This run uses the ASAP7 PDK with modified .lib files. The gates' delay, capacitance and power values were changed, so the results differ from those of the original ASAP7. The other PDK files (.lef, .gds, wire RC) are unchanged.

[src/rtl/io_port_bank.sv]
`default_nettype none
// ============================================================================
// Module      : io_port_bank
// Description : Decoded I/O write-port bank with per-port lock, edge-detected
//               write acceptance and a write-event FIFO. Optional readback is
//               enabled by defining IO_PORT_BANK_READBACK_EN.
// Revision    : 1.0 - initial release
// ============================================================================
module io_port_bank #(
    parameter int                   NPORTS     = 4,
    parameter logic [16*NPORTS-1:0] PORT_ADDR  = {16'h1FFD, 16'hDFFD, 16'h7FFD, 16'h00FE},
    parameter logic [16*NPORTS-1:0] PORT_MASK  = {16'hF002, 16'hFFFF, 16'h8002, 16'h0001},
    parameter logic [NPORTS-1:0]    LOCK_MASK  = 4'b0100,
    parameter int                   LOCK_BIT   = 5,
    parameter int                   FIFO_DEPTH = 4
) (
    input  logic                  clk28,
    input  logic                  rst_n,
    input  logic                  bus_ioreq,
    input  logic                  bus_rd,
    input  logic                  bus_wr,
    input  logic [15:0]           bus_a,
    input  logic [7:0]            bus_d,
    input  logic [NPORTS-1:0]     en,
    input  logic                  unlock,
    output logic [8*NPORTS-1:0]   port_q,
    output logic [NPORTS-1:0]     wr_stb,
    output logic [7:0]            d_out,
    output logic                  d_out_active,
    output logic                  ev_valid,
    input  logic                  ev_ready,
    output logic [2:0]            ev_port,
    output logic [7:0]            ev_data,
    output logic                  ev_overflow,
    input  logic                  ev_clear
);

    localparam int             c_AW      = $clog2(FIFO_DEPTH);
    localparam logic [c_AW:0]  c_DEPTH   = (c_AW+1)'(FIFO_DEPTH);
    localparam logic [c_AW:0]  c_CNT_ONE = (c_AW+1)'(1);
    localparam logic [c_AW-1:0] c_PTR_ONE = c_AW'(1);

    logic [NPORTS-1:0] w_match;
    logic [NPORTS-1:0] w_wsel;
    logic [NPORTS-1:0] w_acc;
    logic [NPORTS-1:0] w_locked;
    logic [NPORTS-1:0] r_wsel_q;
    logic [NPORTS-1:0] r_wr_stb;

    generate
        for (genvar i = 0; i < NPORTS; i++) begin : g_port
            logic [7:0] r_q;
            logic       r_lock;

            assign w_match[i]  = ((bus_a ^ PORT_ADDR[16*i +: 16]) & PORT_MASK[16*i +: 16]) == 16'h0000;
            assign w_wsel[i]   = bus_ioreq & bus_wr & w_match[i] & en[i] & (~r_lock | unlock);
            assign w_acc[i]    = w_wsel[i] & ~r_wsel_q[i];
            assign w_locked[i] = r_lock;
            assign port_q[8*i +: 8] = r_q;

            always_ff @(posedge clk28 or negedge rst_n) begin
                if (!rst_n) begin
                    r_q    <= 8'h00;
                    r_lock <= 1'b0;
                end else if (w_acc[i]) begin
                    r_q <= bus_d;
                    // Override reloads the lock; otherwise a lock can only be set.
                    if (unlock)
                        r_lock <= LOCK_MASK[i] & bus_d[LOCK_BIT];
                    else if (LOCK_MASK[i] & bus_d[LOCK_BIT])
                        r_lock <= 1'b1;
                end
            end
        end
    endgenerate

    always_ff @(posedge clk28 or negedge rst_n) begin
        if (!rst_n) begin
            r_wsel_q <= '0;
            r_wr_stb <= '0;
        end else begin
            r_wsel_q <= w_wsel;
            r_wr_stb <= w_acc;
        end
    end

    assign wr_stb = r_wr_stb;

    logic       w_any_acc;
    logic [2:0] w_low_idx;

    always_comb begin
        w_any_acc = |w_acc;
        w_low_idx = 3'd0;
        for (int i = NPORTS - 1; i >= 0; i--) begin
            if (w_acc[i])
                w_low_idx = 3'(i);
        end
    end

    logic [10:0]     r_mem [FIFO_DEPTH];
    logic [c_AW-1:0] r_rd_ptr;
    logic [c_AW-1:0] r_wr_ptr;
    logic [c_AW:0]   r_count;
    logic            r_overflow;
    logic            w_full;
    logic            w_pop;
    logic            w_push_req;
    logic            w_push;

    assign ev_valid   = (r_count != '0);
    assign w_full     = (r_count == c_DEPTH);
    assign w_pop      = ev_valid & ev_ready & ~ev_clear;
    assign w_push_req = w_any_acc & ~ev_clear;
    // A pop in the same clock frees the slot a push into a full FIFO needs.
    assign w_push     = w_push_req & (~w_full | w_pop);

    always_ff @(posedge clk28 or negedge rst_n) begin
        if (!rst_n) begin
            r_rd_ptr   <= '0;
            r_wr_ptr   <= '0;
            r_count    <= '0;
            r_overflow <= 1'b0;
        end else if (ev_clear) begin
            r_rd_ptr   <= '0;
            r_wr_ptr   <= '0;
            r_count    <= '0;
            r_overflow <= 1'b0;
        end else begin
            if (w_push)
                r_wr_ptr <= r_wr_ptr + c_PTR_ONE;
            if (w_pop)
                r_rd_ptr <= r_rd_ptr + c_PTR_ONE;
            unique case ({w_push, w_pop})
                2'b10:   r_count <= r_count + c_CNT_ONE;
                2'b01:   r_count <= r_count - c_CNT_ONE;
                default: ;
            endcase
            if (w_push_req & ~w_push)
                r_overflow <= 1'b1;
        end
    end

    always_ff @(posedge clk28) begin
        if (w_push)
            r_mem[r_wr_ptr] <= {w_low_idx, bus_d};
    end

    assign ev_port     = r_mem[r_rd_ptr][10:8];
    assign ev_data     = r_mem[r_rd_ptr][7:0];
    assign ev_overflow = r_overflow;

`ifdef IO_PORT_BANK_READBACK_EN
    logic       r_rd_q;
    logic [7:0] r_d_out;
    logic       w_rb_hit;
    logic [7:0] w_rb_data;

    always_comb begin
        w_rb_hit  = 1'b0;
        w_rb_data = 8'h00;
        for (int i = NPORTS - 1; i >= 0; i--) begin
            if (w_match[i] & en[i]) begin
                w_rb_hit  = 1'b1;
                w_rb_data = port_q[8*i +: 8];
            end
        end
    end

    always_ff @(posedge clk28 or negedge rst_n) begin
        if (!rst_n) begin
            r_rd_q  <= 1'b0;
            r_d_out <= 8'h00;
        end else begin
            r_rd_q  <= bus_ioreq & bus_rd & w_rb_hit;
            r_d_out <= w_rb_data;
        end
    end

    assign d_out        = r_d_out;
    assign d_out_active = r_rd_q;
`else
    logic w_unused_rd;
    assign w_unused_rd  = bus_rd;
    assign d_out        = 8'hFF;
    assign d_out_active = 1'b0;
`endif

endmodule
`default_nettype wire

[config.mk]
export PLATFORM = asap7
export DESIGN_NAME = io_port_bank
export DESIGN_NICKNAME = d
export VERILOG_FILES = /design/src/rtl/io_port_bank.sv
export SDC_FILE = /design/constraint.sdc
export NUM_CORES = 1
export LEC_CHECK = 0
export BUFFER_PORTS_ARGS = -buffer_cell BUFx2_ASAP7_75t_R
export CAP_MARGIN = 25
export CORE_MARGIN = 0.75
export CORE_UTILIZATION = 56
export CORNER = TC
export CTS_BUF_LIST = BUFx4_ASAP7_75t_R BUFx8_ASAP7_75t_R
export DETAILED_ROUTE_END_ITERATION = 10
export PLACE_DENSITY_LB_ADDON = 0.12
export RECOVER_POWER = 50
export SLEW_MARGIN = 20
export SYNTH_ARGS = -nofsm -noshare
export SYNTH_HDL_FRONTEND = slang
export SYNTH_SLANG_ARGS = --single-unit
export TC_NLDM_LIB_FILES = /design/modified/asap7sc7p5t_AO_RVT_TT_nldm_211120.lib /design/modified/asap7sc7p5t_INVBUF_RVT_TT_nldm_220122.lib /design/modified/asap7sc7p5t_OA_RVT_TT_nldm_211120.lib /design/modified/asap7sc7p5t_SIMPLE_RVT_TT_nldm_211120.lib /design/modified/asap7sc7p5t_SEQ_RVT_TT_nldm_220123.lib
[constraint.sdc]
# times in ps, capacitances in fF
create_clock -name clk28 -period 1140 [get_ports clk28]
set_input_delay 171 -clock clk28 [delete_from_list [all_inputs] [get_ports clk28]]
set_output_delay 171 -clock clk28 [all_outputs]
set_load 10 [all_outputs]
[asap7_excerpts/config.mk]
# Some lines of asap7/config.mk
# A value set with ?= is a default, which the design's own settings replace.
export DONT_USE_CELLS          = *x1p*_ASAP7* *xp*_ASAP7*
export DONT_USE_CELLS          += SDF* ICG*
export IO_PLACER_H             ?= M4
export IO_PLACER_V             ?= M5
export PLACE_DENSITY ?= 0.60
export MIN_ROUTING_LAYER       ?= M2
export MIN_CLK_ROUTING_LAYER   ?= M4
export MAX_ROUTING_LAYER       ?= M7
[asap7_excerpts/tech.lef]
# Some lines of asap7/lef/asap7_tech_1x_201209.lef
LAYER M2
  TYPE ROUTING ;
  DIRECTION HORIZONTAL ;
  WIDTH 0.018 ;
  PITCH 0.045 0.036 ;
END M2
LAYER M3
  TYPE ROUTING ;
  DIRECTION VERTICAL ;
  PITCH 0.036 ;
  WIDTH 0.018 ;
END M3
LAYER M4
  TYPE ROUTING ;
  DIRECTION HORIZONTAL ;
  PITCH 0.048 ;
  WIDTH 0.024 ;
END M4
LAYER M5
  TYPE ROUTING ;
  DIRECTION VERTICAL ;
  PITCH 0.048 ;
  WIDTH 0.024 ;
END M5
LAYER M6
  TYPE ROUTING ;
  DIRECTION HORIZONTAL ;
  PITCH 0.064 ;
  WIDTH 0.032 ;
END M6
LAYER M7
  TYPE ROUTING ;
  DIRECTION VERTICAL ;
  PITCH 0.064 ;
  WIDTH 0.032 ;
  TYPE ROUTING ;
  DIRECTION VERTICAL ;
END M7
# Some lines of asap7/lef/asap7sc7p5t_28_R_1x_220121a.lef
SITE asap7sc7p5t
  CLASS CORE ;
  SIZE 0.054 BY 0.270 ;
END asap7sc7p5t
[asap7_excerpts/setRC.tcl]
# Some lines of asap7/setRC.tcl
# kohm/um and fF/um, for estimates until the routed wires are extracted.
set_layer_rc -layer M2 -resistance 4.62311E-02 -capacitance 1.84542E-01
set_layer_rc -layer M3 -resistance 3.63251E-02 -capacitance 1.53955E-01
set_layer_rc -layer M4 -resistance 2.03083E-02 -capacitance 1.89434E-01
set_layer_rc -layer M5 -resistance 1.93005E-02 -capacitance 1.71593E-01
set_layer_rc -layer M6 -resistance 1.18619E-02 -capacitance 1.76146E-01
set_layer_rc -layer M7 -resistance 1.25311E-02 -capacitance 1.47030E-01
set_wire_rc -signal -resistance 3.23151E-02 -capacitance 1.73323E-01
set_wire_rc -clock -resistance 5.13971E-02 -capacitance 1.44549E-01
[asap7_excerpts/modified/cells.lib]
/* Modified .lib (not the original ASAP7 values) */
/* An excerpt, not the whole library; the values are the modified ones that the flow read. Cells:
   for some kinds of gate, the type with the most instances after synthesis of the first run. Some
   cells of the worst setup path after synthesis of the first run are included. Some of that path's
   arcs have their delay table, with only the index points near the path's slews and loads. Further
   tables are examples, with their first few index points only. Units and nominal conditions, the
   same in each file, are given once. Everything else is left out. */
/* /design/modified/asap7sc7p5t_AO_RVT_TT_nldm_211120.lib (modified) */
library (asap7sc7p5t_AO_RVT_TT_nldm_211120) {
  delay_model : table_lookup;
  capacitive_load_unit (1,ff);
  leakage_power_unit : "1pW";
  time_unit : "1ps";
  voltage_unit : "1V";
  nom_voltage : 0.7;
  lu_table_template (delay_template_7x7_x1) {
    variable_1 : input_net_transition;
    variable_2 : total_output_net_capacitance;
  }
  power_lut_template (power_template_7x7_x1) {
    variable_1 : input_transition_time;
    variable_2 : total_output_net_capacitance;
  }
  cell (AO21x1_ASAP7_75t_R) {
    area : 0.08748;
    leakage_power () {
      value : 182;
    }
    pin (Y) {
      direction : output;
      function : "(A1 * A2) + (B)";
      max_capacitance : 46.08;
      timing () {
        related_pin : "A1";
        timing_sense : positive_unate;
        timing_type : combinational;
        cell_rise (delay_template_7x7_x1) {
          index_1 ("5, 10");
          index_2 ("0.72, 1.44, 2.88");
          values ( \
            "26.589, 31.8078, 41.2908", \
            "28.3558, 33.572, 43.0463" \
          );
        }
      }
      internal_power () {
        related_pin : "B";
        when : "(!A1 * !A2)";
        rise_power (power_template_7x7_x1) {
          index_1 ("5, 10, 20");
          index_2 ("0.72, 1.44");
          values ( \
            "0.0717611, 0.0746395", \
            "0.0688075, 0.0715233", \
            "0.0659136, 0.0682024" \
          );
        }
      }
    }
    pin (A1) {
      direction : input;
      capacitance : 0.683911;
      rise_capacitance : 0.683911;
      fall_capacitance : 0.673399;
    }
    pin (A2) {
      direction : input;
      capacitance : 0.701125;
      rise_capacitance : 0.701125;
      fall_capacitance : 0.70062;
    }
    pin (B) {
      direction : input;
      capacitance : 0.702007;
      rise_capacitance : 0.694347;
      fall_capacitance : 0.702007;
    }
  }
}
/* /design/modified/asap7sc7p5t_INVBUF_RVT_TT_nldm_220122.lib (modified) */
library (asap7sc7p5t_INVBUF_RVT_TT_nldm_211120) {
  lu_table_template (delay_template_7x7_x1) {
    variable_1 : input_net_transition;
    variable_2 : total_output_net_capacitance;
  }
  power_lut_template (power_template_7x7_x1) {
    variable_1 : input_transition_time;
    variable_2 : total_output_net_capacitance;
  }
  cell (BUFx2_ASAP7_75t_R) {
    area : 0.0729;
    leakage_power () {
      value : 118.691;
    }
    pin (Y) {
      direction : output;
      function : "A";
      max_capacitance : 92.16;
    }
    pin (A) {
      direction : input;
      capacitance : 0.534279;
      rise_capacitance : 0.534279;
      fall_capacitance : 0.53423;
    }
  }
  cell (BUFx6f_ASAP7_75t_R) {
    area : 0.1458;
    pin (Y) {
      direction : output;
      function : "A";
      max_capacitance : 184.32;
      timing () {
        related_pin : "A";
        timing_sense : positive_unate;
        timing_type : combinational;
        cell_rise (delay_template_7x7_x1) {
          index_1 ("10, 20, 40");
          index_2 ("2.88, 5.76");
          values ( \
            "15.9273, 18.2713", \
            "19.1337, 21.4682", \
            "23.969, 26.375" \
          );
        }
      }
    }
    pin (A) {
      direction : input;
      capacitance : 1.20287;
      rise_capacitance : 1.20169;
      fall_capacitance : 1.20287;
    }
  }
  cell (INVx1_ASAP7_75t_R) {
    area : 0.04374;
    leakage_power () {
      value : 58.321;
    }
    pin (Y) {
      direction : output;
      function : "!A";
      max_capacitance : 46.08;
      internal_power () {
        related_pin : "A";
        rise_power (power_template_7x7_x1) {
          index_1 ("5, 10");
          index_2 ("0.72, 1.44");
          values ( \
            "0.0765929, 0.0785969", \
            "0.0732293, 0.0751199" \
          );
        }
      }
    }
    pin (A) {
      direction : input;
      capacitance : 0.632327;
      rise_capacitance : 0.632327;
      fall_capacitance : 0.63204;
    }
  }
  cell (INVx2_ASAP7_75t_R) {
    area : 0.05832;
    pin (Y) {
      direction : output;
      function : "!A";
      max_capacitance : 92.16;
      timing () {
        related_pin : "A";
        timing_sense : negative_unate;
        timing_type : combinational;
        cell_rise (delay_template_7x7_x1) {
          index_1 ("20, 40, 80, 160");
          index_2 ("1.44, 2.88, 5.76, 11.52");
          values ( \
            "15.3883, 20.5987, 28.8849, 44.6369", \
            "20.6678, 27.9161, 38.6576, 55.0443", \
            "27.8346, 37.8672, 52.9594, 74.8779", \
            "37.5671, 51.4097, 72.6456, 102.974" \
          );
        }
      }
    }
    pin (A) {
      direction : input;
      capacitance : 1.21667;
      rise_capacitance : 1.21667;
      fall_capacitance : 1.21544;
    }
  }
}
/* /design/modified/asap7sc7p5t_OA_RVT_TT_nldm_211120.lib (modified) */
library (asap7sc7p5t_OA_RVT_TT_nldm_211120) {
  lu_table_template (delay_template_7x7_x1) {
    variable_1 : input_net_transition;
    variable_2 : total_output_net_capacitance;
  }
  cell (OA21x2_ASAP7_75t_R) {
    area : 0.10206;
    leakage_power () {
      value : 181.378;
    }
    pin (Y) {
      direction : output;
      function : "(A1 * B) + (A2 * B)";
      max_capacitance : 92.16;
      timing () {
        related_pin : "A2";
        timing_sense : positive_unate;
        timing_type : combinational;
        cell_rise (delay_template_7x7_x1) {
          index_1 ("5, 10");
          index_2 ("1.44, 2.88");
          values ( \
            "33.8064, 39.8661", \
            "36.2322, 42.294" \
          );
        }
      }
    }
    pin (A1) {
      direction : input;
      capacitance : 0.571325;
      rise_capacitance : 0.563559;
      fall_capacitance : 0.571325;
    }
    pin (A2) {
      direction : input;
      capacitance : 0.602438;
      rise_capacitance : 0.601442;
      fall_capacitance : 0.602438;
    }
    pin (B) {
      direction : input;
      capacitance : 0.589834;
      rise_capacitance : 0.589834;
      fall_capacitance : 0.582064;
    }
  }
}
/* /design/modified/asap7sc7p5t_SIMPLE_RVT_TT_nldm_211120.lib (modified) */
library (asap7sc7p5t_SIMPLE_RVT_TT_nldm_211120) {
  lu_table_template (delay_template_7x7_x1) {
    variable_1 : input_net_transition;
    variable_2 : total_output_net_capacitance;
  }
  cell (AND3x4_ASAP7_75t_R) {
    area : 0.20412;
    pin (Y) {
      direction : output;
      function : "(A * B * C)";
      max_capacitance : 184.32;
      timing () {
        related_pin : "C";
        timing_sense : positive_unate;
        timing_type : combinational;
        cell_rise (delay_template_7x7_x1) {
          index_1 ("5, 10, 20");
          index_2 ("2.88, 5.76, 11.52");
          values ( \
            "25.7422, 29.629, 36.0928", \
            "26.8619, 30.7566, 37.2151", \
            "28.7154, 32.5961, 39.0569" \
          );
        }
      }
    }
    pin (A) {
      direction : input;
      capacitance : 0.78598;
      rise_capacitance : 0.784861;
      fall_capacitance : 0.78598;
    }
    pin (B) {
      direction : input;
      capacitance : 0.752746;
      rise_capacitance : 0.752746;
      fall_capacitance : 0.723934;
    }
    pin (C) {
      direction : input;
      capacitance : 0.777985;
      rise_capacitance : 0.777985;
      fall_capacitance : 0.748336;
    }
  }
  cell (AND4x1_ASAP7_75t_R) {
    area : 0.10206;
    leakage_power () {
      value : 93.9704;
    }
    pin (Y) {
      direction : output;
      function : "(A * B * C * D)";
      max_capacitance : 46.08;
    }
    pin (A) {
      direction : input;
      capacitance : 0.46975;
      rise_capacitance : 0.468836;
      fall_capacitance : 0.46975;
    }
    pin (B) {
      direction : input;
      capacitance : 0.436492;
      rise_capacitance : 0.436492;
      fall_capacitance : 0.427524;
    }
    pin (C) {
      direction : input;
      capacitance : 0.43395;
      rise_capacitance : 0.43395;
      fall_capacitance : 0.423511;
    }
    pin (D) {
      direction : input;
      capacitance : 0.448545;
      rise_capacitance : 0.448545;
      fall_capacitance : 0.438294;
    }
  }
  cell (NAND2x1_ASAP7_75t_R) {
    area : 0.08748;
    leakage_power () {
      value : 68.4266;
    }
    pin (Y) {
      direction : output;
      function : "(!A) + (!B)";
      max_capacitance : 46.08;
    }
    pin (A) {
      direction : input;
      capacitance : 1.0793;
      rise_capacitance : 1.0793;
      fall_capacitance : 1.03983;
    }
    pin (B) {
      direction : input;
      capacitance : 1.07946;
      rise_capacitance : 1.07784;
      fall_capacitance : 1.07946;
    }
  }
  cell (NAND3x2_ASAP7_75t_R) {
    area : 0.2916;
    pin (Y) {
      direction : output;
      function : "(!A) + (!B) + (!C)";
      max_capacitance : 92.16;
      timing () {
        related_pin : "B";
        timing_sense : negative_unate;
        timing_type : combinational;
        cell_fall (delay_template_7x7_x1) {
          index_1 ("20, 40");
          index_2 ("2.88, 5.76");
          values ( \
            "25.3632, 33.04", \
            "30.9236, 39.9444" \
          );
        }
      }
    }
    pin (A) {
      direction : input;
      capacitance : 2.88179;
      rise_capacitance : 2.87285;
      fall_capacitance : 2.88179;
    }
    pin (B) {
      direction : input;
      capacitance : 2.81696;
      rise_capacitance : 2.81696;
      fall_capacitance : 2.70599;
    }
    pin (C) {
      direction : input;
      capacitance : 2.59929;
      rise_capacitance : 2.59929;
      fall_capacitance : 2.47181;
    }
  }
  cell (NOR2x1_ASAP7_75t_R) {
    area : 0.08748;
    leakage_power () {
      value : 121.453;
    }
    pin (Y) {
      direction : output;
      function : "(!A * !B)";
      max_capacitance : 46.08;
      timing () {
        related_pin : "A";
        timing_sense : negative_unate;
        timing_type : combinational;
        cell_rise (delay_template_7x7_x1) {
          index_1 ("5, 10");
          index_2 ("0.72, 1.44, 2.88");
          values ( \
            "12.5348, 16.324, 23.7889", \
            "14.5655, 18.3847, 25.8884" \
          );
        }
      }
    }
    pin (A) {
      direction : input;
      capacitance : 1.16158;
      rise_capacitance : 1.11794;
      fall_capacitance : 1.16158;
    }
    pin (B) {
      direction : input;
      capacitance : 1.17993;
      rise_capacitance : 1.17993;
      fall_capacitance : 1.17706;
    }
  }
  cell (OR4x1_ASAP7_75t_R) {
    area : 0.10206;
    leakage_power () {
      value : 98.5979;
    }
    pin (Y) {
      direction : output;
      function : "(A) + (B) + (C) + (D)";
      max_capacitance : 46.08;
      timing () {
        related_pin : "A";
        timing_sense : positive_unate;
        timing_type : combinational;
        cell_rise (delay_template_7x7_x1) {
          index_1 ("5, 10");
          index_2 ("0.72, 1.44, 2.88");
          values ( \
            "15.251, 18.7153, 25.2953", \
            "17.1663, 20.6141, 27.2002" \
          );
        }
      }
    }
    pin (A) {
      direction : input;
      capacitance : 0.703487;
      rise_capacitance : 0.703487;
      fall_capacitance : 0.699148;
    }
    pin (B) {
      direction : input;
      capacitance : 0.651189;
      rise_capacitance : 0.638467;
      fall_capacitance : 0.651189;
    }
    pin (C) {
      direction : input;
      capacitance : 0.646377;
      rise_capacitance : 0.633694;
      fall_capacitance : 0.646377;
    }
    pin (D) {
      direction : input;
      capacitance : 0.669334;
      rise_capacitance : 0.654655;
      fall_capacitance : 0.669334;
    }
  }
  cell (TIEHIx1_ASAP7_75t_R) {
    area : 0.04374;
    leakage_power () {
      value : 0.832991;
    }
    pin (H) {
      direction : output;
      function : "1";
    }
  }
  cell (XNOR2x2_ASAP7_75t_R) {
    area : 0.16038;
    leakage_power () {
      value : 300.402;
    }
    pin (Y) {
      direction : output;
      function : "(A * B) + (!A * !B)";
      max_capacitance : 92.16;
      timing () {
        related_pin : "A";
        timing_sense : positive_unate;
        timing_type : combinational;
        when : "B";
        cell_rise (delay_template_7x7_x1) {
          index_1 ("5, 10, 20");
          index_2 ("1.44, 2.88, 5.76");
          values ( \
            "25.2488, 29.5099, 36.8276", \
            "26.5801, 30.8406, 38.1598", \
            "29.1722, 33.4186, 40.7105" \
          );
        }
      }
    }
    pin (A) {
      direction : input;
      capacitance : 0.797577;
      rise_capacitance : 0.794082;
      fall_capacitance : 0.797577;
    }
    pin (B) {
      direction : input;
      capacitance : 0.771085;
      rise_capacitance : 0.771085;
      fall_capacitance : 0.685331;
    }
  }
}
/* /design/modified/asap7sc7p5t_SEQ_RVT_TT_nldm_220123.lib (modified) */
library (asap7sc7p5t_SEQ_RVT_TT_nldm_220123) {
  lu_table_template (delay_template_7x7) {
    variable_1 : input_net_transition;
    variable_2 : total_output_net_capacitance;
  }
  power_lut_template (passive_power_template_7x1) {
    variable_1 : input_transition_time;
  }
  cell (DFFASRHQNx1_ASAP7_75t_R) {
    area : 0.37908;
    leakage_power () {
      value : 236.615;
    }
    pin (QN) {
      direction : output;
      function : "IQN";
      max_capacitance : 46.08;
      timing () {
        related_pin : "CLK";
        timing_sense : non_unate;
        timing_type : rising_edge;
        cell_rise (delay_template_7x7) {
          index_1 ("5, 10");
          index_2 ("0.72, 1.44, 2.88");
          values ( \
            "50.2603, 55.3431, 63.7016", \
            "51.9505, 57.0317, 65.3958" \
          );
        }
      }
    }
    pin (CLK) {
      direction : input;
      capacitance : 0.495302;
      rise_capacitance : 0.495302;
      fall_capacitance : 0.493373;
      internal_power () {
        when : "(!D * !RESETN * !SETN * !QN)";
        rise_power (passive_power_template_7x1) {
          index_1 ("5, 10, 20");
          values ( \
            "0.178899, 0.176952, 0.173683" \
          );
        }
      }
    }
    pin (D) {
      direction : input;
      capacitance : 0.600997;
      rise_capacitance : 0.600997;
      fall_capacitance : 0.597868;
    }
    pin (RESETN) {
      direction : input;
      capacitance : 0.791575;
      rise_capacitance : 0.791575;
      fall_capacitance : 0.788937;
    }
    pin (SETN) {
      direction : input;
      capacitance : 1.15501;
      rise_capacitance : 1.15265;
      fall_capacitance : 1.15501;
    }
    ff (IQN,IQNN) {
      clear : "!SETN";
      clocked_on : "CLK";
      next_state : "!D";
      preset : "!RESETN";
    }
  }
}
Results with the modified .lib:
Word-level counts from Yosys, hierarchy flattened:

Memory sizes are Yosys's and may differ from the RTL's.
Index checks and enable logic that the tools add are counted.
W data, S select, Z words.

* bits in registers: 49
* bits in writable memories: 44
* input port bits: 36
* output and inout bits: 58
* word-level logic and storage cells: 78
* memories: 1

* $add $sub $neg: 4
* equal/unequal tests: 3
* multiplexer cells: 16
* bitwise operators: 31
* reductions and logical operators: 12

Memory list
* r_mem: words 4, width 11, read ports 1, clocked after Yosys merged registers in 0, write ports 1, line 101 `logic [10:0] r_mem [FIFO_DEPTH];`

Operators by type and width (number)
* $logic_not A16 Y1: 4
* $and A1 B1 Y1: 19
* $not A14 Y14: 1
* $mux W3: 4
* $not A12 Y12: 1
* $mux W2: 5
* $not A1 Y1: 8
* $reduce_bool A2 Y1: 4
* $mux W1: 6
* $pmux W3 S2: 1
* $reduce_bool A3 Y1: 2
* $add A2 B1 Y2 const B: 2
* $reduce_or A4 Y1: 1
* $add A3 B1 Y3 const B: 1
* $eq A3 B3 Y1 const B: 1
* $sub A3 B1 Y3 const B: 1
* $eq A2 B1 Y1 const B: 1
* $eq A2 B2 Y1 const B: 1
* $or A1 B1 Y1: 2
* $reduce_and A2 Y1: 1

Logic depth before layout (Yosys ltp):

Gate-level depths: netlist of the first run.

* word-level depth: 13
* mapped depth: 9
* mapped depth without buffers: 7

Least setup slack after synthesis of the first run:

OpenSTA, ideal clock, no wires.

* path kind: input port to flip-flop
* start: in bus_ioreq
* end: mem r_mem[3][0]
* setup time: 20.3 ps
* arrival: 450.2 ps
* required time: 1119.7 ps
* path slack: 669.4 ps
* stages on the path: 9
* path buffers: 2
* cell sequence: AND2x2 -> AND3x2 -> NAND3x2 -> INVx2 -> OA31x2 -> BUFx6f -> AND3x4 -> BUFx12f -> OA21x2

* cells in the longest elaborated chain, start to end: 10
* elaborated cells between the ends (all ways): 19
* those cells by class: mux: 2; bitwise: 16; reduce/logical: 1

RTL lines
* start, declared: line 19 `input logic bus_ioreq,`
* $and A1 B1 Y1 (*): line 56 `assign w_wsel[i] = bus_ioreq & bus_wr & w_match[i] & en[i] & (~r_lock | unlock);`
* $and A1 B1 Y1 (3 in series): line 56
* $and A1 B1 Y1: line 57 `assign w_acc[i] = w_wsel[i] & ~r_wsel_q[i];`
* $reduce_or A4 Y1 (*): line 93 `w_any_acc = |w_acc;`
* $and A1 B1 Y1 (*): line 114 `assign w_push_req = w_any_acc & ~ev_clear;`
* $and A1 B1 Y1 (*): line 116 `assign w_push = w_push_req & (~w_full | w_pop);`
* $mux W1 (*): line 145 `if (w_push)`
* $mux W1 (not written as such) (*): line 146 `r_mem[r_wr_ptr] <= {w_low_idx, bus_d};`
* end, declared: line 101

Mark *: on every way between the ends. The rest lies on a longest branch, timed or not.

Worst setup path in the final report of the first run:

* start: reg r_rd_ptr[1]
* end: out ev_data[3]

* cells in the longest elaborated chain, start to end: 1

RTL lines
* start, declared: line 102 `logic [c_AW-1:0] r_rd_ptr;`
* start signal, assigned: line 133 `r_rd_ptr <= r_rd_ptr + c_PTR_ONE;`
* $mem_v2 Z4 W11
* end, declared: line 33 `output logic [7:0] ev_data,`

No other way between the ends.

Cells and area after synthesis of the first run, for the excerpt's cell types:

Instances and area
* INVx1: number 91, area 3.980 um^2
* AO21x1: number 74, area 6.474 um^2
* DFFASRHQNx1: number 49, area 18.575 um^2
* AND4x1: number 39, area 3.980 um^2
* BUFx2: number 35, area 2.552 um^2
* OR4x1: number 16, area 1.633 um^2
* OA21x2: number 14, area 1.429 um^2
* NAND2x1: number 14, area 1.225 um^2
* NOR2x1: number 13, area 1.137 um^2
* INVx2: number 2, area 0.117 um^2
* NAND3x2: number 1, area 0.292 um^2
* AND3x4: number 1, area 0.204 um^2
* XNOR2x2: number 1, area 0.160 um^2
* BUFx6f: number 1, area 0.146 um^2
* TIEHIx1: number 1, area 0.044 um^2
* other types (22): number 146, area 23.138 um^2
* all cells: number 498, area 65.085 um^2

Slew, load and delay along the worst setup path after synthesis of the first run:

OpenSTA, ideal clock, no wires.

* path kind: input port to flip-flop
* arrival at the input port: 171.0 ps

Arcs
* AND2x2: timing arc A to Y, transitions rise to rise, slew at the input 0.0 ps, fanout 4, load capacitance 2.71 fF, arc delay 19.9 ps
* AND3x2: timing arc C to Y, transitions rise to rise, slew at the input 15.8 ps, fanout 3, load capacitance 3.61 fF, arc delay 33.6 ps
* NAND3x2: timing arc B to Y, transitions rise to fall, slew at the input 22.3 ps, fanout 4, load capacitance 3.58 fF, arc delay 27.9 ps
* INVx2: timing arc A to Y, transitions fall to rise, slew at the input 41.3 ps, fanout 6, load capacitance 3.91 fF, arc delay 32.1 ps
* OA31x2: timing arc A1 to Y, transitions rise to rise, slew at the input 37.4 ps, fanout 3, load capacitance 2.27 fF, arc delay 66.3 ps
* BUFx6f: timing arc A to Y, transitions rise to rise, slew at the input 28.6 ps, fanout 10, load capacitance 4.81 fF, arc delay 22.8 ps
* AND3x4: timing arc C to Y, transitions rise to rise, slew at the input 11.6 ps, fanout 1, load capacitance 2.34 fF, arc delay 26.4 ps
* BUFx12f: timing arc A to Y, transitions rise to rise, slew at the input 13.0 ps, fanout 10, load capacitance 6.39 fF, arc delay 17.7 ps
* OA21x2: timing arc A2 to Y, transitions rise to rise, slew at the input 9.6 ps, fanout 1, load capacitance 0.60 fF, arc delay 32.5 ps

* arrival: 450.2 ps
* required time: 1119.7 ps
* path slack: 669.4 ps

Results with the modified .lib:
==> results of run 1 <==
## synth_stat cells (all sizes together), types with 13 or more instances
cell type	n
AND2	35
NOR2	13
DFFHQN	40
NAND2	16
OA21	14
AO21	74
INV	93
AND4	39
BUF	41
DFFASRHQN	49
OR4	18
## power groups by stage
stage	logic, W	clock network (W)	registers (W)
final	0.0000933	0.0000444	0.0000674
after global routing	0.0000969	0.0000475	0.0000680
after CTS	0.0000937	0.0000449	0.0000674
after detailed placement	0.0000934	0	0.0000693
after global placement	0.0000927	0	0.0000690
after floorplan	0.0000793	0	0.0000673
## area by class of cell
class                      count  area [um^2]
sequential                    89         30.2
inverter                      93         4.07
multi-input combinational    273         27.3
timing repair buffer          83         6.07
clock buffer                  11         1.12
fill                         637         39.4
tie                           59         2.58
tap                           78         2.27
clock inverter                 4        0.204
## stage by stage
stage,area [um^2],setup WS [ps]
detailed placement,72.6,502
global route,73.8,489
finish,73.8,503
global placement,72.6,502
floorplan,67.6,669
CTS,73.9,511
## critical path, delay by kind of cell (launching register included)
family          cells  cell delay (ps)
compound gates      2              160
buf+inv             2              126
flops               1              114
## layer usage
layer  wire (um)  GRT usage [%]  vias up
M1             -              -     1806
M2           466           24.7     2476
M3           612           21.0      325
M4           140           3.01       71
M5            52           3.47        0
M6             0              0        0
M7             0              0        -
## logic make-up after synthesis
| kind of cell | after synthesis | synth area share, % |
|---|---|---|
| AO/OA/AOI/OAI | 121 | 19.2 |
| XOR/XNOR | 1 | 0.246 |
| buffers and inverters | 134 | 11.4 |
| flip-flops | 89 | 46.5 |
| other | 2 | 0.134 |
| AND/OR/NAND/NOR | 151 | 22.6 |
## sequential cells by signal, indices dropped and copies added (netlist names)
name           cells
ev_overflow        1
g_port.r_lock      1
g_port.r_q        32
r_count            3
r_mem             40
r_rd_ptr           2
r_wr_ptr           2
r_wsel_q           4
wr_stb             4
## worst min path at each step
stage / startpoint / end / slack (ps) / depth (start not counted)
2_1_floorplan: r_mem[3][8] / r_mem[3][8] / 57 / 1
3_3_place_gp: r_mem[3][8] / r_mem[3][8] / 59 / 1
3_5_place_dp: r_mem[3][8] / r_mem[3][8] / 61 / 1
4_1_cts: r_mem[3][8] / r_mem[3][8] / 61 / 1
5_1_grt: r_mem[3][8] / r_mem[3][8] / 62 / 1
6_report: r_mem[3][8] / r_mem[3][8] / 60 / 1
==> qor.yml, run 1 <==
finish:
  n_antenna_cell: 0
  stdcell_count: 690
  layout-drive-gt1-share_pct: 27.9
  final_common_cell: "INVx1"
  syn_to_final_growth_pct: 13.4
  nets: 644
  fin_util_pct: 65.2
  final_cell_mix: "INVx1, BUFx2, AO21x1"
sta:
  setup_viol: 0
  rsz0062_at_grt: "false"
  fin_worst_skew_ps: 4.09
  clock.fmax_mhz: 1570
  holdWs_ps: 59.8
  worst_pin_slew_ps: 239
  drv_slew: 0
  setup_tns_ps: 0
  slew_headroom_pct: 25.4
  hold_violations: 0
  post-route-period-util_pct: 55.9
  period_needed_ps: 637
drt:
  viasPerCell: 6.78
  drt-initial-drc-count: 103
  drc_errors: 0
  avgRoutedWirePerCell_um: 1.84
  vias: 4678
  wirelength_mm: 1.27
  firstDrtPassIters: 3
  postRouteAntennaNets: 0
synthesis:
  postSynthCellCount: 498
  postSynthRegisterBits: 89
  synthFlopType: "DFFASRHQNx1"
  yosys.cell_types.count: 37
  ys_seq_area_share_pct: 46.5
  ys_warn_count: 1
  avgSynthCellArea_um2: 0.131
  synth_top_area_share_pct: 28.5
  syn_area_um2: 65.1
  synth.area.top_cells: "DFFASRHQNx1, DFFHQNx1, AO21x1"
  synth_area_leader_cell: "DFFASRHQNx1"
  async_flop_share_pct: 55.1
critical_path:
  path_class: "reg2out"
  r2r_cells: 5
  crit_start: "r_rd_ptr[1]"
  cp_max_fo: 13
  r2r-start: "r_wsel_q[3]"
  slowest_delay_ps: 116
  ff2ff_setup_slack_ps: 628
  r2r_end: "r_mem[3][1]"
  critical-path-slowest-cell: "OA211x2"
  arrival_ps: 466
  endpoint_kind: "output port"
  crit_end: "ev_data[3]"
  start_kind: "flop"
  required_ps: 969
  path_cells: "INVx1 -> OA211x2 -> AO21x1 -> BUFx2"
die:
  die_area_um2: 151
  chipHeight_um: 12.3
  rows: 39
  io_pins: 94
  core_um2: 113
  start_util_pct: 57.5
  dieWidth_um: 12.3
power_and_ir_drop:
  comb_power_share_pct: 45.5
  netSwitchingPower_w: 0.000107
  p_leak_nw: 59.9
  power_w: 0.000205
  p_seq_share_pct: 32.9
  sw_frac_of_total_pct: 52.2
  p_int_w: 0.0000979
  ir_drop_mv: 1.42
  clock_power_share_pct: 21.7
  power_density_mw_per_mm2: 2780
placed_design:
  gp_congestion: 0.550
  place_inst: 675
  portBuffers: 82
  hpwl_um: 874
run_status:
  outcome: "finished, final reports clean"
clock_tree:
  ctsHtreeMaxLevel: 3
  post_cts_resized: 0
  insertion_delay_ps: 62
  cts_tree: "built"
  cts_hold_buffers: 0
  cts_setup_buffers: 0
  ctsLongestPathBuffers: 2
  clk_pin_slew_ps: 26
  clockRootBuffer: "BUFx4"
  clkSinkCount: 89
  cts_buffers: 9
global_route:
  grt_max_degree: 50
  grt_pass1_wl_mm: 2.07
  grt_overflow_total: 0
  grt_pass1_vias: 4547
  track_usage_pct: 10.6
hold_path:
  hold_class: "reg2reg"
job:
  cap_viol_max_count: 0
Note: power is estimated with default switching activity, not from simulation.
==> run 2: changes to the inputs <==
- CORE_UTILIZATION: 56 -> 52
- clock period: 1140 -> 540 ps (I/O delays scaled with it)
Results with the modified .lib:
==> qor.yml, run 2 (synthesized netlist as in run 1, its figures left out) <==
critical_path:
  r2r_cells: 6  # was 5
  r2r_end: "r_mem[0][3]"  # was r_mem[3][1]
  arrival_ps: 413  # was 466 ps
  r2r-start: "r_count[0]"  # was r_wsel_q[3]
  path_class: "reg2out"  # unchanged
  cp_max_fo: 17  # was 13
  ff2ff_setup_slack_ps: 70  # was 628 ps
  required_ps: 459  # was 969 ps
  start_kind: "flop"  # unchanged
  endpoint_kind: "output port"  # unchanged
job:
  cap_viol_max_count: 0  # unchanged
drt:
  firstDrtPassIters: 4  # was 3
  drc_errors: 0  # unchanged
  wl_m2_um: 492  # was 466 um
  postRouteAntennaNets: 0  # unchanged
  avgRoutedWirePerCell_um: 1.86  # was 1.84 um
  drt-initial-drc-count: 118  # was 103
  vias: 4853  # was 4678
  dr_wl_m3_um: 635  # was 612 um
  wirelength_mm: 1.31  # was 1.27 mm
  dr_wl_m4_um: 132  # was 140 um
  viasPerCell: 6.87  # was 6.78
clock_tree:
  ctsHtreeMaxLevel: 3  # unchanged
  clockRootBuffer: "BUFx4"  # unchanged
  clk_pin_slew_ps: 26  # about the same
  ctsLongestPathBuffers: 2  # unchanged
  cts_buffers: 9  # unchanged
  post_cts_resized: 0  # unchanged
  insertion_delay_ps: 63  # was 62 ps
  clkSinkCount: 89  # unchanged
  cts_hold_buffers: 0  # unchanged
  cts_tree: "built"  # unchanged
  cts_setup_buffers: 0  # unchanged
sta:
  post-route-period-util_pct: 91.5
  slew_headroom_pct: 31.2  # was 25.4%
  rsz0062_at_grt: "false"  # unchanged
  setup_viol: 0  # unchanged
  clock.fmax_mhz: 2020
  setup_tns_ps: 0  # unchanged
  worst_pin_slew_ps: 220  # was 239 ps
  period_needed_ps: 494
  fin_worst_skew_ps: 4.30  # was 4.09 ps
  hold_violations: 0  # unchanged
  drv_slew: 0  # unchanged
power_and_ir_drop:
  ir_drop_mv: 4.22  # was 1.42 mV
  p_leak_nw: 62.3  # was 59.9 nW
  power_density_mw_per_mm2: 5910  # was 2780 mW/mm^2
  power_w: 0.000444  # was 0.000205 W
finish:
  nets: 655  # was 644
  final_cell_mix: "INVx1, BUFx2, AO21x1"  # unchanged
  final_common_cell: "INVx1"  # unchanged
  reg_top3: "r_mem x40, g_port.r_q x32"  # unchanged
  max_flop_register: "r_mem"  # unchanged
  largest_reg_flops: 40  # unchanged
  n_antenna_cell: 0  # unchanged
  layout-drive-gt1-share_pct: 29.8  # was 27.9%
  syn_to_final_growth_pct: 15.5  # was 13.4%
  nFillCells: 719  # was 637
  fin_util_pct: 60.7  # was 65.2%
die:
  start_util_pct: 52.6  # was 57.5%
  io_pins: 94  # unchanged
  die_area_um2: 161  # was 151 um^2
  dieWidth_um: 12.7  # was 12.3 um
  core_um2: 124  # was 113 um^2
  rows: 41  # was 39
  chipHeight_um: 12.7  # was 12.3 um
hold_path:
  hold_class: "in2reg"  # was reg2reg
  min_from: "en[0]"  # was r_mem[3][8]
  worstHoldEndpoint: "r_wsel_q[0]"  # was r_mem[3][8]
  hold_depth: 2  # was 1
run_status:
  outcome: "finished, final reports clean"  # unchanged
global_route:
  grt_overflow_total: 0  # unchanged
  track_usage_pct: 10.2  # was 10.6%
  grt_max_degree: 50  # unchanged
  grt_pass1_wl_mm: 2.11  # was 2.07 mm
  grt_pass1_vias: 4562  # was 4547
placed_design:
  hpwl_um: 901  # was 874 um
  gp_congestion: 0.557  # was 0.550
  portBuffers: 82  # unchanged
## run 2: layer usage
layer,vias to the layer above,track usage [%],share of wire [%]
M3,338,20.2,48
M1,1830,-,-
M5,0,3.87,3.7
M7,-,0,0
M6,0,0,0
M2,2616,23.4,38
M4,69,2.44,10
## run 2: worst max-delay path by stage
stage | startpoint | endpoint | slack (ps) | depth (start not counted)
floorplan | bus_ioreq | r_mem[3][0] | 159 | 9
global placement | r_count[0] | r_mem[0][6] | 78 | 6
detailed placement | r_count[0] | r_mem[1][1] | 73 | 6
CTS | r_rd_ptr[0] | ev_data[6] | 43 | 5
global route | r_rd_ptr[0] | ev_data[5] | 32 | 5
finish | r_rd_ptr[0] | ev_data[5] | 46 | 5
## run 2: final cells by class
cell class                 count  area, um^2  share of cell area [%]
tap                           82        2.39                    3.18
timing repair buffer          94        7.13                    9.49
clock buffer                  11        1.20                    1.59
inverter                      93        4.08                    5.43
multi-input combinational    273        27.2                    36.2
tie                           59        2.58                    3.43
clock inverter                 5       0.365                   0.485
sequential                    89        30.2                    40.2
## run 2: metrics by stage
stage	hold slack, ps	instances	area, um^2	worst slack [ps]
finish	30.0	706	75.2	45.9
floorplan	57.4	555	67.6	159
CTS	27.7	706	75.4	43.2
detailed placement	60.3	690	73.8	73.3
global route	26.2	706	75.2	32.2
global placement	59.3	690	73.8	77.7
## run 2: report_power, final
group / total (W) / internal, W / switching (W)
Combinational: 0.000198 / 0.0000511 / 0.000147
Clock: 0.000103 / 0.0000332 / 0.0000695
Sequential: 0.000143 / 0.000128 / 0.0000159
Total: 0.000444 / 0.000212 / 0.000232
## run 2: critical path: stages, from the launching register on
cell and delay, ps:
DFFASRHQNx1 130, BUFx3 56, NAND2x1 20, OA211x2 65, AO21x1 40, BUFx2 36
==> run 3: changes to the inputs <==
- RECOVER_POWER: 50 -> 25
Results with the modified .lib:
==> qor.yml, run 3 (synthesized netlist as in run 1, its figures left out) <==
run_status:
  outcome: "finished, final reports clean"  # unchanged
critical_path:
  crit_start: "r_rd_ptr[0]"  # unchanged
  required_ps: 459  # about the same
  critical-path-slowest-cell: "DFFASRHQNx1"  # unchanged
  r2r-start: "r_count[0]"  # unchanged
  critPathTopFamily: "flip-flops"  # unchanged
  cp.depth: 5  # unchanged
  r2r_end: "r_mem[0][3]"  # unchanged
  path_class: "reg2out"  # unchanged
  r2r_cells: 6  # unchanged
  ff2ff_setup_slack_ps: 71  # was 70 ps
  slowest_delay_ps: 130  # about the same
  cp_max_fo: 17  # unchanged
  crit_end: "ev_data[5]"  # unchanged
  arrival_ps: 413  # about the same
  start_kind: "flop"  # unchanged
  path_cells: "BUFx3 -> NAND2x1 -> OA211x2 -> AO21x1 -> BUFx2"  # unchanged
  cp_num_buf_inv: 2  # unchanged
  endpoint_kind: "output port"  # unchanged
clock_tree:
  ctsLongestPathBuffers: 2  # unchanged
  clkSinkCount: 89  # unchanged
  insertion_delay_ps: 63  # about the same
  post_cts_resized: 0  # unchanged
  cts_hold_buffers: 0  # unchanged
  cts_buffers: 9  # unchanged
  cts_tree: "built"  # unchanged
  cts_setup_buffers: 0  # unchanged
  ctsHtreeMaxLevel: 3  # unchanged
  clockRootBuffer: "BUFx4"  # unchanged
  clk_pin_slew_ps: 26  # about the same
sta:
  setup_tns_ps: 0  # unchanged
  worst_pin_slew_ps: 220  # about the same
  slew_headroom_pct: 31.2  # about the same
  period_needed_ps: 494  # about the same
  clock.fmax_mhz: 2020  # about the same
  rsz0062_at_grt: "false"  # unchanged
  drv_slew: 0  # unchanged
  hold_violations: 0  # unchanged
  fin_worst_skew_ps: 3.84  # was 4.30 ps
  setup_viol: 0  # unchanged
  post-route-period-util_pct: 91.6  # was 91.5%
die:
  start_util_pct: 52.6  # unchanged
  core_um2: 124  # unchanged
  die_area_um2: 161  # unchanged
  chipHeight_um: 12.7  # unchanged
  io_pins: 94  # unchanged
  rows: 41  # unchanged
  dieWidth_um: 12.7  # unchanged
global_route:
  track_usage_pct: 10.2  # unchanged
  grt_overflow_total: 0  # unchanged
  grt_pass1_vias: 4562  # unchanged
  grt_pass1_wl_mm: 2.11  # unchanged
  grt_max_degree: 50  # unchanged
placed_design:
  portBuffers: 82  # unchanged
  gp_congestion: 0.557  # unchanged
  place_inst: 690  # unchanged
  hpwl_um: 901  # unchanged
  dpl_cell_area_um2: 73.8  # unchanged
drt:
  avgRoutedWirePerCell_um: 1.86  # unchanged
  wirelength_mm: 1.31  # unchanged
  viasPerCell: 6.84  # was 6.87
  drc_errors: 0  # unchanged
  drt-initial-drc-count: 119  # was 118
  vias: 4829  # was 4853
  postRouteAntennaNets: 0  # unchanged
  firstDrtPassIters: 4  # unchanged
power_and_ir_drop:
  power_density_mw_per_mm2: 5890  # was 5910 mW/mm^2
  ir_drop_mv: 4.22  # about the same
  p_leak_nw: 62.6  # was 62.3 nW
finish:
  final_common_cell: "INVx1"  # unchanged
  n_antenna_cell: 0  # unchanged
  final_cell_mix: "INVx1, BUFx2, AO21x1"  # unchanged
  nets: 655  # unchanged
  largest_reg_flops: 40  # unchanged
  fin_area_um2: 75.4  # was 75.2 um^2
  max_flop_register: "r_mem"  # unchanged
  syn_to_final_growth_pct: 15.8  # was 15.5%
  stdcell_count: 706  # unchanged
  reg_top3: "r_mem x40, g_port.r_q x32"  # unchanged
  layout-drive-gt1-share_pct: 30.6  # was 29.8%
job:
  cap_viol_max_count: 0  # unchanged
hold_path:
  hold_class: "in2reg"  # unchanged
run 3: layout make-up:
type	instances	area (um^2)
inverters	93	4.10
multi-input cells	273	27.4
tie cells	59	2.58
flip-flops and latches	89	30.2
clock inverters	5	0.365
fillers	721	48.4
repair buffers	94	7.14
clock buffers	11	1.20
well taps	82	2.39
run 3: worst min-delay path by stage:
stage	cells past startpoint	end	slack, ps	from
global route	2	r_wsel_q[0]	26	en[0]
CTS	2	r_wsel_q[0]	28	en[0]
global placement	1	r_mem[3][8]	59	r_mem[3][8]
floorplan	1	r_mem[3][8]	57	r_mem[3][8]
detailed placement	1	r_mem[3][8]	60	r_mem[3][8]
finish	2	r_wsel_q[0]	30	en[0]
run 3: through the flow:
step	setup WS [ps]	total power [W]	hold WS (ps)	util, %
CTS	43.2	0.000446	27.7	60.9
global route	32.2	0.000460	26.2	60.9
floorplan	159	0.000309	57.4	-
finish	45.6	0.000444	30.0	60.9
detailed placement	73.3	0.000346	60.3	59.6
global placement	77.7	0.000344	59.3	59.6
run 3: worst register-to-register path: stages, from the launching register on:
cell         delay, ps
DFFASRHQNx1         81
INVx1               44
OR4x1               61
NAND2x1             40
AO31x2              91
OR3x1               83
AO21x1              56
run 3: metal layers:
| metal | wire length, um | global-route usage [%] |
|---|---|---|
| M7 | 0 | 0 |
| M6 | 0 | 0 |
| M5 | 49 | 3.87 |
| M4 | 133 | 2.44 |
| M3 | 634 | 20.2 |
| M2 | 494 | 23.4 |
run 3: where the power goes:
| group | internal, W | switching (W) | leakage, nW |
|---|---|---|---|
| clock | 0.0000332 | 0.0000694 | 1.68 |
| sequential | 0.000128 | 0.0000158 | 13.4 |
| combinational | 0.0000512 | 0.000147 | 47.5 |
| total | 0.000212 | 0.000232 | 62.6 |
